Note: the PDK is modified. The flow below ran on IHP SG13G2 with a modified .lib file, in which the cells' delays, pin capacitances and power were randomly rescaled. The results are therefore not those of the original IHP SG13G2. The other PDK files (.lef, .gds, wire RC) are unchanged.

<file path="src/rtl/uart_pkg.sv">
// Shared types and helpers for the UART receive-side frame buffer.
// A frame is stored as {error, data}; the error counter saturates instead of wrapping.
package uart_pkg;

  localparam int ERR_CNT_W    = 16;
  localparam int FRAME_DATA_W = 8;

  typedef struct packed {
    logic                    error;
    logic [FRAME_DATA_W-1:0] data;
  } frame_t;

  // Stored entry width for a given payload width (payload plus error flag).
  function automatic int frame_w(input int dw);
    return dw + 1;
  endfunction

  function automatic int clog2(input int value);
    int res;
    res = 0;
    while ((32'sd1 << res) < value) begin
      res = res + 1;
    end
    return res;
  endfunction

  function automatic logic [ERR_CNT_W-1:0] sat_inc(input logic [ERR_CNT_W-1:0] value);
    return (value == {ERR_CNT_W{1'b1}}) ? value : value + ERR_CNT_W'(1);
  endfunction

endpackage

</file>
<file path="src/rtl/sync_fifo_mem.sv">
// Frame storage array: synchronous write port, asynchronous read port at the head pointer.
module sync_fifo_mem
  import uart_pkg::*;
#(
  parameter int DEPTH = 16,
  parameter int WIDTH = 9,
  parameter int AW    = clog2(DEPTH)
) (
  input  logic             clk,
  input  logic             we,
  input  logic [AW-1:0]    wr_ptr,
  input  logic [WIDTH-1:0] wr_data,
  input  logic [AW-1:0]    rd_ptr,
  output logic [WIDTH-1:0] rd_data
);

  logic [WIDTH-1:0] mem [DEPTH];

  // Entries are not reset; validity is tracked by the controller's count.
  always_ff @(posedge clk) begin
    if (we) begin
      mem[wr_ptr] <= wr_data;
    end
  end

  assign rd_data = mem[rd_ptr];

endmodule

</file>
<file path="src/rtl/uart_rx_frame_fifo.sv">
// First-word-fall-through frame buffer behind the UART receiver, with occupancy flags,
// sticky overflow, optional discard of parity-errored frames and a saturating error counter.
module uart_rx_frame_fifo
  import uart_pkg::*;
#(
  parameter int DATA_WIDTH  = 8,
  parameter int DEPTH       = 16,
  parameter int AFULL_LEVEL = DEPTH - 2
) (
  input  logic                     clk,
  input  logic                     rst,
  input  logic                     in_valid,
  input  logic [DATA_WIDTH-1:0]    in_data,
  input  logic                     in_error,
  input  logic                     drop_errored,
  input  logic                     stat_clr,
  output logic                     out_valid,
  input  logic                     out_ready,
  output logic [DATA_WIDTH-1:0]    out_data,
  output logic                     out_error,
  output logic [$clog2(DEPTH):0]   count,
  output logic                     full,
  output logic                     almost_full,
  output logic                     overflow,
  output logic [ERR_CNT_W-1:0]     err_count
);

  localparam int AW = $clog2(DEPTH);
  localparam int CW = AW + 1;
  localparam int FW = frame_w(DATA_WIDTH);

  logic          in_valid_q;
  logic [AW-1:0] wr_ptr;
  logic [AW-1:0] rd_ptr;
  logic [CW-1:0] count_nxt;
  logic          we;
  logic          push_req;
  logic          push;
  logic          pop;
  logic          ovf_evt;
  logic          err_evt;
  logic [FW-1:0] head;

  // The receiver strobe is edge-detected so a held-high valid yields one write.
  always_comb begin
    we          = in_valid & ~in_valid_q;
    push_req    = we & ~(drop_errored & in_error);
    pop         = out_valid & out_ready;
    full        = (count == CW'(DEPTH));
    almost_full = (count >= CW'(AFULL_LEVEL));
    push        = push_req & (~full | pop);
    ovf_evt     = push_req & full & ~pop;
    err_evt     = we & in_error;
    if (push && !pop) begin
      count_nxt = count + CW'(1);
    end else if (!push && pop) begin
      count_nxt = count - CW'(1);
    end else begin
      count_nxt = count;
    end
  end

  sync_fifo_mem #(
    .DEPTH (DEPTH),
    .WIDTH (FW),
    .AW    (AW)
  ) u_mem (
    .clk     (clk),
    .we      (push),
    .wr_ptr  (wr_ptr),
    .wr_data ({in_error, in_data}),
    .rd_ptr  (rd_ptr),
    .rd_data (head)
  );

  assign out_error = head[FW-1];
  assign out_data  = head[DATA_WIDTH-1:0];

  // Pointer, occupancy and statistics state; a same-cycle event beats stat_clr.
  always_ff @(posedge clk) begin
    if (rst) begin
      in_valid_q <= 1'b0;
      wr_ptr     <= '0;
      rd_ptr     <= '0;
      count      <= '0;
      out_valid  <= 1'b0;
      overflow   <= 1'b0;
      err_count  <= '0;
    end else begin
      in_valid_q <= in_valid;
      if (push) begin
        wr_ptr <= wr_ptr + AW'(1);
      end
      if (pop) begin
        rd_ptr <= rd_ptr + AW'(1);
      end
      count     <= count_nxt;
      out_valid <= (count_nxt != CW'(0));
      if (ovf_evt) begin
        overflow <= 1'b1;
      end else if (stat_clr) begin
        overflow <= 1'b0;
      end
      if (stat_clr) begin
        err_count <= err_evt ? ERR_CNT_W'(1) : ERR_CNT_W'(0);
      end else if (err_evt) begin
        err_count <= sat_inc(err_count);
      end
    end
  end

endmodule

</file>
<file path="config.mk">
export PLATFORM = ihp-sg13g2
export DESIGN_NAME = uart_rx_frame_fifo
export DESIGN_NICKNAME = d
export VERILOG_FILES = /design/src/rtl/uart_pkg.sv /design/src/rtl/sync_fifo_mem.sv /design/src/rtl/uart_rx_frame_fifo.sv
export SDC_FILE = /design/constraint.sdc
export NUM_CORES = 1
export LEC_CHECK = 0
export BUFFER_PORTS_ARGS = -buffer_cell sg13g2_buf_2
export CAP_MARGIN = 20
export CORE_ASPECT_RATIO = 1.5
export CORE_MARGIN = 25
export CORE_UTILIZATION = 45
export CTS_CLUSTER_DIAMETER = 200
export DETAILED_ROUTE_END_ITERATION = 8
export GPL_ROUTABILITY_DRIVEN = 0
export HOLD_SLACK_MARGIN = 0.15
export LIB_FILES = /design/modified/sg13g2_stdcell_typ_1p20V_25C.lib
export PLACE_DENSITY = 0.71
export SYNTH_ARGS = -nofsm -noshare
export SYNTH_HDL_FRONTEND = slang
export SYNTH_HIERARCHICAL = 1
export SYNTH_SLANG_ARGS = --single-unit
</file>
<file path="constraint.sdc">
create_clock -name clk -period 2.85 [get_ports clk]
set_clock_uncertainty 0.2 [all_clocks]
set_input_delay 0.285 -clock clk [delete_from_list [all_inputs] [get_ports clk]]
set_output_delay 0.285 -clock clk [all_outputs]
set_load 0.005 [all_outputs]
</file>
<file path="ihp-sg13g2_excerpts/config.mk">
# From ihp-sg13g2/config.mk (excerpt)
# The design's config.mk overrides what is set with ?=.
export DONT_USE_CELLS += \
sg13g2_lgcp_1 \
sg13g2_sighold \
sg13g2_slgcp_1 \
sg13g2_dfrbp_2
export IO_PLACER_V ?= Metal2
export IO_PLACER_H ?= Metal3
export CORE_MARGIN ?= 17.5
export PLACE_DENSITY ?= 0.65
export MIN_ROUTING_LAYER    ?= Metal2
export MAX_ROUTING_LAYER    ?= Metal5
</file>
<file path="ihp-sg13g2_excerpts/tech.lef">
# From ihp-sg13g2/lef/sg13g2_tech.lef (excerpt)
LAYER Metal2
  TYPE ROUTING ;
  DIRECTION VERTICAL ;
  PITCH 0.48 ;
  WIDTH 0.20 ;
END Metal2
LAYER Metal3
  TYPE ROUTING ;
  DIRECTION HORIZONTAL ;
  PITCH 0.42 ;
  WIDTH 0.20 ;
END Metal3
LAYER Metal4
  TYPE ROUTING ;
  DIRECTION VERTICAL ;
  PITCH 0.48 ;
  WIDTH 0.20 ;
END Metal4
LAYER Metal5
  TYPE ROUTING ;
  DIRECTION HORIZONTAL ;
  PITCH 0.42 ;
  WIDTH 0.20 ;
END Metal5
# From ihp-sg13g2/lef/sg13g2_stdcell.lef (excerpt)
SITE CoreSite
  CLASS CORE ;
  SIZE 0.48 BY 3.78 ;
END CoreSite
</file>
<file path="ihp-sg13g2_excerpts/setRC.tcl">
# From ihp-sg13g2/setRC.tcl (excerpt)
# Resistance in kohm and capacitance in pF, per um of wire. Final timing uses extracted values instead.
set_layer_rc -layer Metal2 -resistance 2.53519E-03 -capacitance 1.69121E-04
set_layer_rc -layer Metal3 -resistance 1.54329E-03 -capacitance 1.82832E-04
set_layer_rc -layer Metal4 -resistance 6.31424E-04 -capacitance 1.66454E-04
set_layer_rc -layer Metal5 -resistance 6.84051E-04 -capacitance 8.57431E-05
set_wire_rc -signal -resistance 2.07259E-03 -capacitance 1.73072E-04
set_wire_rc -clock -resistance 2.48603E-03 -capacitance 1.44812E-04
</file>
<file path="ihp-sg13g2_excerpts/modified/cells.lib">
/* modified .lib: these are not the original PDK's values */
/* Excerpt of the modified library that the flow read. It holds, for a selection of cell families,
   the type with the most instances after synthesis. It also covers part of the worst setup path
   after synthesis. Delay tables are given for some arcs of that path, cut to the rows and columns
   near its slews and loads. Of an arc's conditions, only those that set its delay on the path are
   kept. Further tables are examples, with their first few index points only. Everything else is
   left out. */
/* /design/modified/sg13g2_stdcell_typ_1p20V_25C.lib (modified) */
library (sg13g2_stdcell_typ_1p20V_25C) {
  delay_model : table_lookup;
  capacitive_load_unit (1,pf);
  leakage_power_unit : "1pW";
  time_unit : "1ns";
  voltage_unit : "1V";
  input_threshold_pct_fall : 50;
  input_threshold_pct_rise : 50;
  nom_voltage : 1.2;
  output_threshold_pct_fall : 50;
  output_threshold_pct_rise : 50;
  slew_lower_threshold_pct_fall : 20;
  slew_lower_threshold_pct_rise : 20;
  slew_upper_threshold_pct_fall : 80;
  slew_upper_threshold_pct_rise : 80;
  power_lut_template (POWER_7x7ds1) {
    variable_1 : input_transition_time;
    variable_2 : total_output_net_capacitance;
  }
  lu_table_template (TIMING_DELAY_7x7ds1) {
    variable_1 : input_net_transition;
    variable_2 : total_output_net_capacitance;
  }
  power_lut_template (passive_POWER_7x1ds1) {
    variable_1 : input_transition_time;
  }
  cell (sg13g2_a21oi_1) {
    area : 9.072;
    cell_leakage_power : 157.978;
    pin (Y) {
      direction : "output";
      function : "!((A1*A2)+B1)";
      timing () {
        related_pin : "A1";
        timing_sense : negative_unate;
        timing_type : combinational;
        cell_rise (TIMING_DELAY_7x7ds1) {
          index_1 ("0.0186, 0.0966");
          index_2 ("0.001, 0.0234");
          values ( \
            "0.0858457, 0.327026", \
            "0.132945, 0.386426" \
          );
        }
      }
    }
    pin (A1) {
      direction : "input";
      capacitance : 0.00340573;
      rise_capacitance : 0.00337409;
      fall_capacitance : 0.00343737;
    }
    pin (A2) {
      direction : "input";
      capacitance : 0.00344592;
      rise_capacitance : 0.00349828;
      fall_capacitance : 0.00339357;
    }
    pin (B1) {
      direction : "input";
      capacitance : 0.00325247;
      rise_capacitance : 0.00333214;
      fall_capacitance : 0.0031728;
    }
  }
  cell (sg13g2_and2_1) {
    area : 9.072;
    cell_leakage_power : 222.928;
    pin (X) {
      direction : "output";
      function : "(A*B)";
    }
    pin (A) {
      direction : "input";
      capacitance : 0.0021866;
      rise_capacitance : 0.00218816;
      fall_capacitance : 0.00218504;
    }
    pin (B) {
      direction : "input";
      capacitance : 0.00218106;
      rise_capacitance : 0.00222697;
      fall_capacitance : 0.00213516;
    }
  }
  cell (sg13g2_and3_1) {
    area : 12.7008;
    pin (X) {
      direction : "output";
      function : "(A*B*C)";
      timing () {
        related_pin : "B";
        timing_sense : positive_unate;
        timing_type : combinational;
        cell_fall (TIMING_DELAY_7x7ds1) {
          index_1 ("0.0966, 0.174, 0.3294");
          index_2 ("0.001, 0.0234");
          values ( \
            "0.111723, 0.175695", \
            "0.138172, 0.204003", \
            "0.176038, 0.246002" \
          );
        }
      }
    }
    pin (A) {
      direction : "input";
      capacitance : 0.00218072;
      rise_capacitance : 0.0021746;
      fall_capacitance : 0.00218683;
    }
    pin (B) {
      direction : "input";
      capacitance : 0.00216239;
      rise_capacitance : 0.00219862;
      fall_capacitance : 0.00212617;
    }
    pin (C) {
      direction : "input";
      capacitance : 0.00216933;
      rise_capacitance : 0.00221588;
      fall_capacitance : 0.00212278;
    }
  }
  cell (sg13g2_buf_1) {
    area : 7.2576;
    cell_leakage_power : 174.301;
    pin (X) {
      direction : "output";
      function : "A";
    }
    pin (A) {
      direction : "input";
      capacitance : 0.0027387;
      rise_capacitance : 0.0027742;
      fall_capacitance : 0.0027032;
    }
  }
  cell (sg13g2_buf_8) {
    area : 23.5872;
    pin (X) {
      direction : "output";
      function : "A";
      timing () {
        related_pin : "A";
        timing_sense : positive_unate;
        timing_type : combinational;
        cell_rise (TIMING_DELAY_7x7ds1) {
          index_1 ("0.174, 0.3294");
          index_2 ("0.001, 0.1872");
          values ( \
            "0.150211, 0.246705", \
            "0.195382, 0.297544" \
          );
        }
      }
    }
    pin (A) {
      direction : "input";
      capacitance : 0.0103646;
      rise_capacitance : 0.0105377;
      fall_capacitance : 0.0101915;
    }
  }
  cell (sg13g2_dfrbpq_1) {
    area : 48.9888;
    cell_leakage_power : 479.885;
    pin (Q) {
      direction : "output";
      function : "IQ";
      timing () {
        related_pin : "CLK";
        timing_sense : non_unate;
        timing_type : rising_edge;
        cell_rise (TIMING_DELAY_7x7ds1) {
          index_1 ("0.0186, 0.0966");
          index_2 ("0.001, 0.0234, 0.039");
          values ( \
            "0.179759, 0.254789, 0.304603", \
            "0.222965, 0.298657, 0.348604" \
          );
        }
      }
    }
    pin (CLK) {
      direction : "input";
      capacitance : 0.00249271;
      rise_capacitance : 0.00267242;
      fall_capacitance : 0.00228306;
      internal_power () {
        rise_power (passive_POWER_7x1ds1) {
          index_1 ("0.0186, 0.0966, 0.174");
          values ( \
            "0.00938978, 0.00906142, 0.00908386" \
          );
        }
      }
    }
    pin (D) {
      direction : "input";
      capacitance : 0.00127766;
      rise_capacitance : 0.00126858;
      fall_capacitance : 0.00128675;
    }
    pin (RESET_B) {
      direction : "input";
      capacitance : 0.00457799;
      rise_capacitance : 0.00458693;
      fall_capacitance : 0.00457054;
    }
    ff (IQ,IQN) {
      clear : "RESET_B'";
      clocked_on : "CLK";
      next_state : "D";
    }
  }
  cell (sg13g2_inv_1) {
    area : 5.4432;
    cell_leakage_power : 106.475;
    pin (Y) {
      direction : "output";
      function : "!(A)";
      timing () {
        related_pin : "A";
        timing_sense : negative_unate;
        timing_type : combinational;
        cell_rise (TIMING_DELAY_7x7ds1) {
          index_1 ("0.0186, 0.0966, 0.174");
          index_2 ("0.001, 0.0234, 0.039");
          values ( \
            "0.0347543, 0.143476, 0.216552", \
            "0.0673184, 0.215271, 0.291258", \
            "0.0835862, 0.272141, 0.356991" \
          );
        }
      }
    }
    pin (A) {
      direction : "input";
      capacitance : 0.0026954;
      rise_capacitance : 0.00274405;
      fall_capacitance : 0.00264677;
    }
  }
  cell (sg13g2_mux2_1) {
    area : 18.144;
    cell_leakage_power : 416.313;
    pin (X) {
      direction : "output";
      function : "(!S*A0)+(S*A1)";
      internal_power () {
        related_pin : "S";
        rise_power (POWER_7x7ds1) {
          index_1 ("0.0186, 0.0966");
          index_2 ("0.001, 0.0234, 0.039");
          values ( \
            "0.00499222, 0.00520155, 0.00521668", \
            "0.00494199, 0.0051407, 0.00517282" \
          );
        }
      }
    }
    pin (A0) {
      direction : "input";
      capacitance : 0.00336447;
      rise_capacitance : 0.00341584;
      fall_capacitance : 0.00331308;
    }
    pin (A1) {
      direction : "input";
      capacitance : 0.00349038;
      rise_capacitance : 0.00354155;
      fall_capacitance : 0.00343921;
    }
    pin (S) {
      direction : "input";
      capacitance : 0.00611088;
      rise_capacitance : 0.00616687;
      fall_capacitance : 0.00605488;
    }
  }
  cell (sg13g2_mux2_2) {
    area : 19.9584;
    pin (X) {
      direction : "output";
      function : "(!S*A0)+(S*A1)";
      timing () {
        related_pin : "S";
        timing_sense : negative_unate;
        timing_type : combinational;
        when : "(A0 * !A1)";
        cell_fall (TIMING_DELAY_7x7ds1) {
          index_1 ("0.0186, 0.0966");
          index_2 ("0.001, 0.0468");
          values ( \
            "0.295926, 0.441325", \
            "0.357636, 0.503502" \
          );
        }
      }
    }
    pin (A0) {
      direction : "input";
      capacitance : 0.00335422;
      rise_capacitance : 0.00340198;
      fall_capacitance : 0.00330645;
    }
    pin (A1) {
      direction : "input";
      capacitance : 0.00347908;
      rise_capacitance : 0.003527;
      fall_capacitance : 0.00343115;
    }
    pin (S) {
      direction : "input";
      capacitance : 0.00610104;
      rise_capacitance : 0.00615721;
      fall_capacitance : 0.00604486;
    }
  }
  cell (sg13g2_nand2_1) {
    area : 7.2576;
    cell_leakage_power : 87.7452;
    pin (Y) {
      direction : "output";
      function : "!(A*B)";
      timing () {
        related_pin : "B";
        timing_sense : negative_unate;
        timing_type : combinational;
        cell_fall (TIMING_DELAY_7x7ds1) {
          index_1 ("0.0186, 0.0966, 0.174");
          index_2 ("0.001, 0.0234");
          values ( \
            "0.0697712, 0.255068", \
            "0.118792, 0.328469", \
            "0.147203, 0.390754" \
          );
        }
      }
    }
    pin (A) {
      direction : "input";
      capacitance : 0.0031168;
      rise_capacitance : 0.00316185;
      fall_capacitance : 0.00307176;
    }
    pin (B) {
      direction : "input";
      capacitance : 0.00321637;
      rise_capacitance : 0.00334371;
      fall_capacitance : 0.00308902;
    }
  }
  cell (sg13g2_nand3b_1) {
    area : 12.7008;
    pin (Y) {
      direction : "output";
      function : "!(!A_N*B*C)";
      timing () {
        related_pin : "C";
        timing_sense : negative_unate;
        timing_type : combinational;
        cell_fall (TIMING_DELAY_7x7ds1) {
          index_1 ("0.3294, 0.6408");
          index_2 ("0.001, 0.0234");
          values ( \
            "0.249251, 0.592771", \
            "0.310536, 0.741181" \
          );
        }
      }
    }
    pin (A_N) {
      direction : "input";
      capacitance : 0.00240036;
      rise_capacitance : 0.00243272;
      fall_capacitance : 0.002368;
    }
    pin (B) {
      direction : "input";
      capacitance : 0.00321094;
      rise_capacitance : 0.00332509;
      fall_capacitance : 0.00309677;
    }
    pin (C) {
      direction : "input";
      capacitance : 0.00322903;
      rise_capacitance : 0.00336004;
      fall_capacitance : 0.00309801;
    }
  }
  cell (sg13g2_nor2_1) {
    area : 7.2576;
    cell_leakage_power : 108.63;
    pin (Y) {
      direction : "output";
      function : "!(A+B)";
      timing () {
        related_pin : "B";
        timing_sense : negative_unate;
        timing_type : combinational;
        cell_rise (TIMING_DELAY_7x7ds1) {
          index_1 ("0.0966, 0.174, 0.3294");
          index_2 ("0.001, 0.0234, 0.039");
          values ( \
            "0.0769802, 0.268208, 0.387263", \
            "0.0932899, 0.312113, 0.432866", \
            "0.115548, 0.389223, 0.522461" \
          );
        }
      }
      internal_power () {
        related_pin : "B";
        rise_power (POWER_7x7ds1) {
          index_1 ("0.0186, 0.0966, 0.174");
          index_2 ("0.001, 0.0234");
          values ( \
            "0.00182498, 0.00216632", \
            "0.00175682, 0.00195938", \
            "0.00188272, 0.00194131" \
          );
        }
      }
    }
    pin (A) {
      direction : "input";
      capacitance : 0.00282783;
      rise_capacitance : 0.00280133;
      fall_capacitance : 0.00285434;
    }
    pin (B) {
      direction : "input";
      capacitance : 0.00271473;
      rise_capacitance : 0.00278328;
      fall_capacitance : 0.00264617;
    }
  }
  cell (sg13g2_nor3_1) {
    area : 9.072;
    pin (Y) {
      direction : "output";
      function : "!(A+B+C)";
      timing () {
        related_pin : "C";
        timing_sense : negative_unate;
        timing_type : combinational;
        cell_rise (TIMING_DELAY_7x7ds1) {
          index_1 ("0.0186, 0.0966");
          index_2 ("0.001, 0.0234, 0.039");
          values ( \
            "0.0725604, 0.337792, 0.518122", \
            "0.105505, 0.376622, 0.55766" \
          );
        }
      }
    }
    pin (A) {
      direction : "input";
      capacitance : 0.00280021;
      rise_capacitance : 0.00276222;
      fall_capacitance : 0.00283819;
    }
    pin (B) {
      direction : "input";
      capacitance : 0.0028107;
      rise_capacitance : 0.00280176;
      fall_capacitance : 0.00281965;
    }
    pin (C) {
      direction : "input";
      capacitance : 0.00269585;
      rise_capacitance : 0.00276785;
      fall_capacitance : 0.00262385;
    }
  }
  cell (sg13g2_o21ai_1) {
    area : 9.072;
    cell_leakage_power : 116.509;
    pin (Y) {
      direction : "output";
      function : "!((A1+A2)*B1)";
      timing () {
        related_pin : "A1";
        timing_sense : negative_unate;
        timing_type : combinational;
        cell_rise (TIMING_DELAY_7x7ds1) {
          index_1 ("0.0186, 0.0966");
          index_2 ("0.001, 0.0234");
          values ( \
            "0.116973, 0.391347", \
            "0.16686, 0.448056" \
          );
        }
      }
    }
    pin (A1) {
      direction : "input";
      capacitance : 0.0030344;
      rise_capacitance : 0.00311776;
      fall_capacitance : 0.00295103;
    }
    pin (A2) {
      direction : "input";
      capacitance : 0.00300654;
      rise_capacitance : 0.00317479;
      fall_capacitance : 0.00283829;
    }
    pin (B1) {
      direction : "input";
      capacitance : 0.00288867;
      rise_capacitance : 0.00296966;
      fall_capacitance : 0.00280768;
    }
  }
  cell (sg13g2_or3_1) {
    area : 12.7008;
    cell_leakage_power : 185.323;
    pin (X) {
      direction : "output";
      function : "(A+B+C)";
      timing () {
        related_pin : "A";
        timing_sense : positive_unate;
        timing_type : combinational;
        cell_rise (TIMING_DELAY_7x7ds1) {
          index_1 ("0.0186, 0.0966, 0.174");
          index_2 ("0.001, 0.0234");
          values ( \
            "0.113619, 0.232667", \
            "0.185578, 0.30532", \
            "0.234501, 0.356164" \
          );
        }
      }
    }
    pin (A) {
      direction : "input";
      capacitance : 0.00215321;
      rise_capacitance : 0.00216199;
      fall_capacitance : 0.00214444;
    }
    pin (B) {
      direction : "input";
      capacitance : 0.00209793;
      rise_capacitance : 0.00212844;
      fall_capacitance : 0.00206743;
    }
    pin (C) {
      direction : "input";
      capacitance : 0.00199456;
      rise_capacitance : 0.00207449;
      fall_capacitance : 0.00191463;
    }
  }
  cell (sg13g2_tiehi) {
    area : 7.2576;
    cell_leakage_power : 65.034;
    pin (L_HI) {
      direction : "output";
      function : "1";
    }
  }
  cell (sg13g2_xor2_1) {
    area : 14.5152;
    cell_leakage_power : 179.272;
    pin (X) {
      direction : "output";
      function : "(A^B)";
      timing () {
        related_pin : "A";
        timing_sense : non_unate;
        timing_type : combinational;
        cell_rise (TIMING_DELAY_7x7ds1) {
          index_1 ("0.0186, 0.0966, 0.174");
          index_2 ("0.001, 0.0234");
          values ( \
            "0.110405, 0.358454", \
            "0.164198, 0.420682", \
            "0.197118, 0.473064" \
          );
        }
      }
    }
    pin (A) {
      direction : "input";
      capacitance : 0.00476857;
      rise_capacitance : 0.00482533;
      fall_capacitance : 0.00471181;
    }
    pin (B) {
      direction : "input";
      capacitance : 0.00426256;
      rise_capacitance : 0.00432992;
      fall_capacitance : 0.00419519;
    }
  }
}
</file>
The following results are with the modified .lib, not the original.
* After elaboration in Yosys (flattened, before gate mapping)
Memory sizes are Yosys's and may differ from the RTL's. A register that Yosys moved wholly into a read port is not among the register bits.
Index checks and enable logic that the tools add are counted.
** Storage, ports and cells
- Register bits after elaboration :: 32
- Bits in writable memories :: 144
- Output and inout bits :: 34
- Word-level logic and storage cells :: 50
- Memories :: 1
** Memories
- u_mem.mem :: depth 16, bits a word 9, rd ports 1, clocked after memory_dff 1, write ports 1, line sync_fifo_mem.sv:17 : logic [WIDTH-1:0] mem [DEPTH];
** Cells by class
- $add $sub $neg :: 5
- $lt $le $gt $ge :: 1
- Equality and inequality tests :: 3
- Mux-type cells :: 12
- Bitwise gates (word level) :: 13
- Reductions and logical operators :: 8
** Operators with widths (count)
- $mux W16 :: 3
- $add A16 B1 Y16 const B :: 1
- $eq A16 B16 Y1 const B :: 1
- $mux W5 :: 2
- $add A4 B1 Y4 const B :: 2
- $and A1 B1 Y1 :: 8
- $mux W4 :: 2
- $add A5 B1 Y5 const B :: 1
- $eq A5 B5 Y1 const B :: 1
- $ge A5 B4 Y1 const B :: 1
- $mux W1 :: 5
- $reduce_bool A5 Y1 :: 1
- $sub A5 B1 Y5 const B :: 1
- $not A1 Y1 :: 4
- $reduce_bool A2 Y1 :: 2
- $logic_and A1 B1 Y1 :: 2
- $logic_not A1 Y1 :: 2
- $ne A2 B2 Y1 const B :: 1
- $reduce_and A2 Y1 :: 1
- $or A1 B1 Y1 :: 1

* Depth between registers and ports, before layout
- Word-level depth :: 9
- Depth in mapped cells :: 7
- Depth with buffers taken out :: 6

* By module
The synthesis kept the hierarchy.
** Modules (own cells, without submodules)
- sync_fifo_mem :: times used 1, cells an instance 425, area each 12168.5 um^2
- uart_rx_frame_fifo :: times used 1, cells an instance 209, area each 3343.9 um^2

* Worst setup path after synthesis
No wires, ideal clock.
- Kind :: input to register
- From :: in out_ready
- To :: mem u_mem.mem[10][0]
- Library setup time :: 0.156 ns
- Data arrival time :: 2.096 ns
- Required time :: 2.494 ns
- Path slack :: 0.399 ns
- Stages on the path :: 7
- Buffers on the path :: 1
- Cell sequence :: nand2_1 and3_1 nor3_1 nand3b_1 nor2_1 buf_8 mux2_2
** Between the ends
- Word-level cells in the longest chain between the ends :: 5
** Ends and longest elaborated chain
- start, declared :: line uart_rx_frame_fifo.sv:18 : input logic out_ready,
- $and A1 B1 Y1 :: line uart_rx_frame_fifo.sv:48 : pop = out_valid & out_ready;
- $or A1 B1 Y1 :: line uart_rx_frame_fifo.sv:51 : push = push_req & (~full | pop);
- $and A1 B1 Y1 :: line uart_rx_frame_fifo.sv:51
- via push :: line uart_rx_frame_fifo.sv:38 : logic push;
- $mux W1 :: line sync_fifo_mem.sv:21 : if (we) begin
- $mux W1 (not written as such) :: line sync_fifo_mem.sv:22 : mem[wr_ptr] <= wr_data;
- end, declared :: line sync_fifo_mem.sv:17
The timed path passes the listed nets, and every way through them passes these cells.

* Worst setup path after layout
- From :: in out_ready
- To :: mem u_mem.mem[13][4]
Same word-level chain as after synthesis.

* Cells and area after synthesis, for the excerpt's cell types
** Cells by type
- dfrbpq_1 :: count 176, area of all instances 8622.0 um^2
- mux2_1 :: count 138, area of all instances 2503.9 um^2
- nor2_1 :: count 33, area of all instances 239.5 um^2
- buf_1 :: count 28, area of all instances 203.2 um^2
- a21oi_1 :: count 21, area of all instances 190.5 um^2
- nand2_1 :: count 21, area of all instances 152.4 um^2
- mux2_2 :: count 18, area of all instances 359.3 um^2
- o21ai_1 :: count 12, area of all instances 108.9 um^2
- nor3_1 :: count 11, area of all instances 99.8 um^2
- and2_1 :: count 10, area of all instances 90.7 um^2
- inv_1 :: count 10, area of all instances 54.4 um^2
- buf_8 :: count 9, area of all instances 212.3 um^2
- nand3b_1 :: count 6, area of all instances 76.2 um^2
- or3_1 :: count 4, area of all instances 50.8 um^2
- xor2_1 :: count 3, area of all instances 43.5 um^2
- and3_1 :: count 2, area of all instances 25.4 um^2
- tiehi :: count 2, area of all instances 14.5 um^2
- other types (20) :: count 130, area of all instances 2465.0 um^2
- all cells :: count 634, area of all instances 15512.4 um^2

* Worst setup path after synthesis, arc by arc
No wires, ideal clock.
** Launch
- Kind :: input to register
- Input arrival :: 0.2850 ns
** Arc by arc
- nand2_1 :: arc B->Y, edges rise->fall, input slew 0.0000 ns, load capacitance 0.0105 pF, cell delay 0.1345 ns
- and3_1 :: arc B->X, edges fall->fall, input slew 0.1572 ns, load capacitance 0.0133 pF, cell delay 0.1684 ns
- nor3_1 :: arc C->Y, edges fall->rise, input slew 0.0591 ns, load capacitance 0.0194 pF, cell delay 0.3104 ns
- nand3b_1 :: arc C->Y, edges rise->fall, input slew 0.3696 ns, load capacitance 0.0132 pF, cell delay 0.4499 ns
- nor2_1 :: arc B->Y, edges fall->rise, input slew 0.3250 ns, load capacitance 0.0105 pF, cell delay 0.2308 ns
- buf_8 :: arc A->X, edges rise->rise, input slew 0.2004 ns, load capacitance 0.0554 pF, cell delay 0.1864 ns
- mux2_2 :: arc S->X, edges rise->fall, input slew 0.0609 ns, load capacitance 0.0013 pF, cell delay 0.3303 ns
** At the end point
- Data arrival time :: 2.0956 ns
- Required time :: 2.4943 ns
- Path slack :: 0.3987 ns

The following results are with the modified .lib, not the original.
==> reports/metrics.csv <==
metric,value,unit
status,"finished, violations left",
violated checks,fanout limit,
first-pass GRT wire length,41600,µm
Tmin final,2.67,ns
core footprint,33600,µm²
launch point of the worst hold path,drop_errored,
Pins Over Slew Limit,0,
hold slack,0.220,ns
clk sinks,176,
n_taps,0,
Routed Wire Length,26300,µm
share of cells above drive strength 1,0.158,
CTS tree,done,
CP Cell Sequence,"dlygate4sd3_1, buf_2, nand2_1, and3_1, nor3_1, buf_1, nand3b_1, buf_2, nor2_1, buf_2, mux2_1",
CP Class,primary input to register,
share of the synthesized area in the top cell type,0.556,
Die Span Y,277,µm
crit share post-route,0.938,
largest area contributor in the netlist,dfrbpq_1,
syn avg cell area,24.5,µm²
"Slowest-stage cell, CP",dlygate4sd3_1,
# setup viols final,0,
vias per inst,5.68,
max-fanout violation count,1,
largest net degree at the start of global routing,17,
Max Cap Viol,0,
#FFs+latches synth,176,
"Distinct cells, synth",37,
max frequency,0.374,GHz
Slew @ Worst Pin,0.453,ns
Worst R2R Start,out_valid,
Worst-path clk slew,0.04,ns
Core Rows,59,
Root Buffer,buf_8,
initial antenna violation count,0,
Die ar.,55900,µm²
DRC Markers,0,
WP data arrival,2.86,ns
fin util,0.572,
LEAKAGE,1200,nW
DRT iter0 DRCs,308,
Clock Latency Late Sink,0.53,ns
Reg2Reg Capture Point,u_mem/mem[13][4],
GRT Resource Usage Total,0.0641,
Yosys Warn Count,4,
Reg2Reg Depth,9,
Final Total Pwr,5.76,mW
largest delay contributor family on the critical path,buffers and inverters,
clk buf depth,3,
synthesized area,15500,µm²
critical path peak fanout,8,
startpoint types,primary input,
Mapped Cells,634,
Power Dens Cells,299,nW/µm²
Die W,202,µm
first-pass detailed-route iteration total,4,
Final #Nets,974,
boundary pin count,49,
relative slew slack,0.819,
H-Tree Level Count,5,
"commonest non-fill, non-tap cell in the layout",tiehi,
delay of the slowest cell on the worst path,0.45,ns
area grow syn2layout,24.0,%
Port Buffers,48,
initial core utilization,0.462,
Routed WL per cell,27.1,µm
CTS buffer count,49,
CP endpoint kind,register,
Peak VDD IR,4.75,mV
Worst Hold Path Cells,5,
WP data required,3.04,ns
sequential share of the synthesized area,0.556,
ANT nets after route,0,
Hold Path End,overflow,
ANT cells,0,
Synth Flop Type,dfrbpq_1,
final hold vios,0,
most frequent cells in the layout,"tiehi (176), dfrbpq_1 (174), mux2_1 (138)",
Overflow after GRT,0,
R2R setup slack,0.23,ns
Synth area leaders,"dfrbpq_1 (56%), mux2_1 (16%), mux4_1 (8.8%)",
WP buf/inv,5,
CP most frequent cell,buf_2,
hold crit path type,primary input to register,
number of global-route vias before repair,6023,
dpl hpwl,19600,µm
Vias,5526,
-- through the flow --
| step | worst slack (ns) | cells | TNS, ns | cell area, µm² |
|---|---|---|---|---|
| 3_3_place_gp | 0.0908 | 889 | 0 | 17300 |
| 6_report | 0.177 | 973 | 0 | 19200 |
| 4_1_cts | 0.0104 | 967 | 0 | 19100 |
| 5_1_grt | -0.0268 | 973 | -0.151 | 19200 |
| 2_1_floorplan | 0.399 | 808 | 0 | 16800 |
| 3_5_place_dp | 0.0390 | 889 | 0 | 17300 |
-- power breakdown --
part / total [mW] / internal (mW) / switching (mW)
Combinational: 0.421 / 0.194 / 0.226
Clock: 2.22 / 1.39 / 0.831
Sequential: 3.12 / 3.04 / 0.0794
-- area by class of cell --
class,count,area (µm²)
fill,1707,14400
multi-input combinational,393,6210
inverter,10,54.4
tie,176,1280
timing repair buffer,153,1480
sequential,176,8630
clock inverter,16,87.1
clock buffer,49,1500
-- how the worst max path moves through the flow --
stage / from / endpoint / slack, ns / cells past startpoint
2_1_floorplan: out_ready / u_mem/mem[10][0] / 0.40 / 7
3_3_place_gp: out_ready / u_mem/mem[10][8] / 0.09 / 9
3_5_place_dp: out_ready / u_mem/mem[8][3] / 0.04 / 9
4_1_cts: rd_ptr[2] / out_data[5] / 0.01 / 6
5_1_grt: count[3] / u_mem/mem[13][5] / -0.03 / 9
6_report: out_ready / u_mem/mem[13][4] / 0.18 / 11
-- worst register-to-register path: stages, from the launching register on --
cell and delay (ns):
dfrbpq_1 0.25, nand2_1 0.17, and3_1 0.17, nor3_1 0.14, buf_1 0.23, nand3b_1 0.25
buf_2 0.18, nor2_1 0.15, buf_2 0.34, mux2_1 0.40
-- state kept, by name, summed over array words and instances, names as in the netlist --
signal	cells
err_count	16
rd_ptr	4
wr_ptr	4
count	5
in_valid_q	1
overflow	1
u_mem/mem	144
out_valid	1
-- synth_stat cells, drive strengths merged, types with 3 or more instances --
master / n
o21ai: 12
nor2: 35
nor2b: 10
a21o: 3
nor3: 15
a21oi: 21
nand3: 9
nand2b: 7
nand2: 21
or3: 7
a22oi: 20
nor4: 5
nand3b: 6
mux2: 156
and4: 3
mux4: 36
buf: 53
or4: 3
and2: 10
xor2: 3
inv: 10
dfrbpq: 176
nand4: 5
-- logic make-up after synthesis --
group / after synthesis / share of synthesized area
multiplexers: 192 / 0.273
buffers and inverters: 63 / 0.0442
flip-flops: 176 / 0.556
other: 2 / 0.000936
AND/OR/NAND/NOR: 140 / 0.0856
XOR/XNOR: 4 / 0.00374
AO/OA/AOI/OAI: 57 / 0.0367
-- per-layer routing --
layer,wire [µm],vias up,global-route usage
Metal1,-,2973,-
Metal4,238,0,0
Metal3,10700,47,0.0934
Metal5,0,-,0
Metal2,15400,2506,0.172
-- repair_timing --
item,CTS,global route
hold buffers,13,0
cloned,0,0
setup buffers,0,6
gates resized for setup,10,11
pin swaps,2,3
endpoints found under the hold margin,58,0
setup endpoints to repair,9,142
No activity file was read; power rests on OpenSTA's default activity.
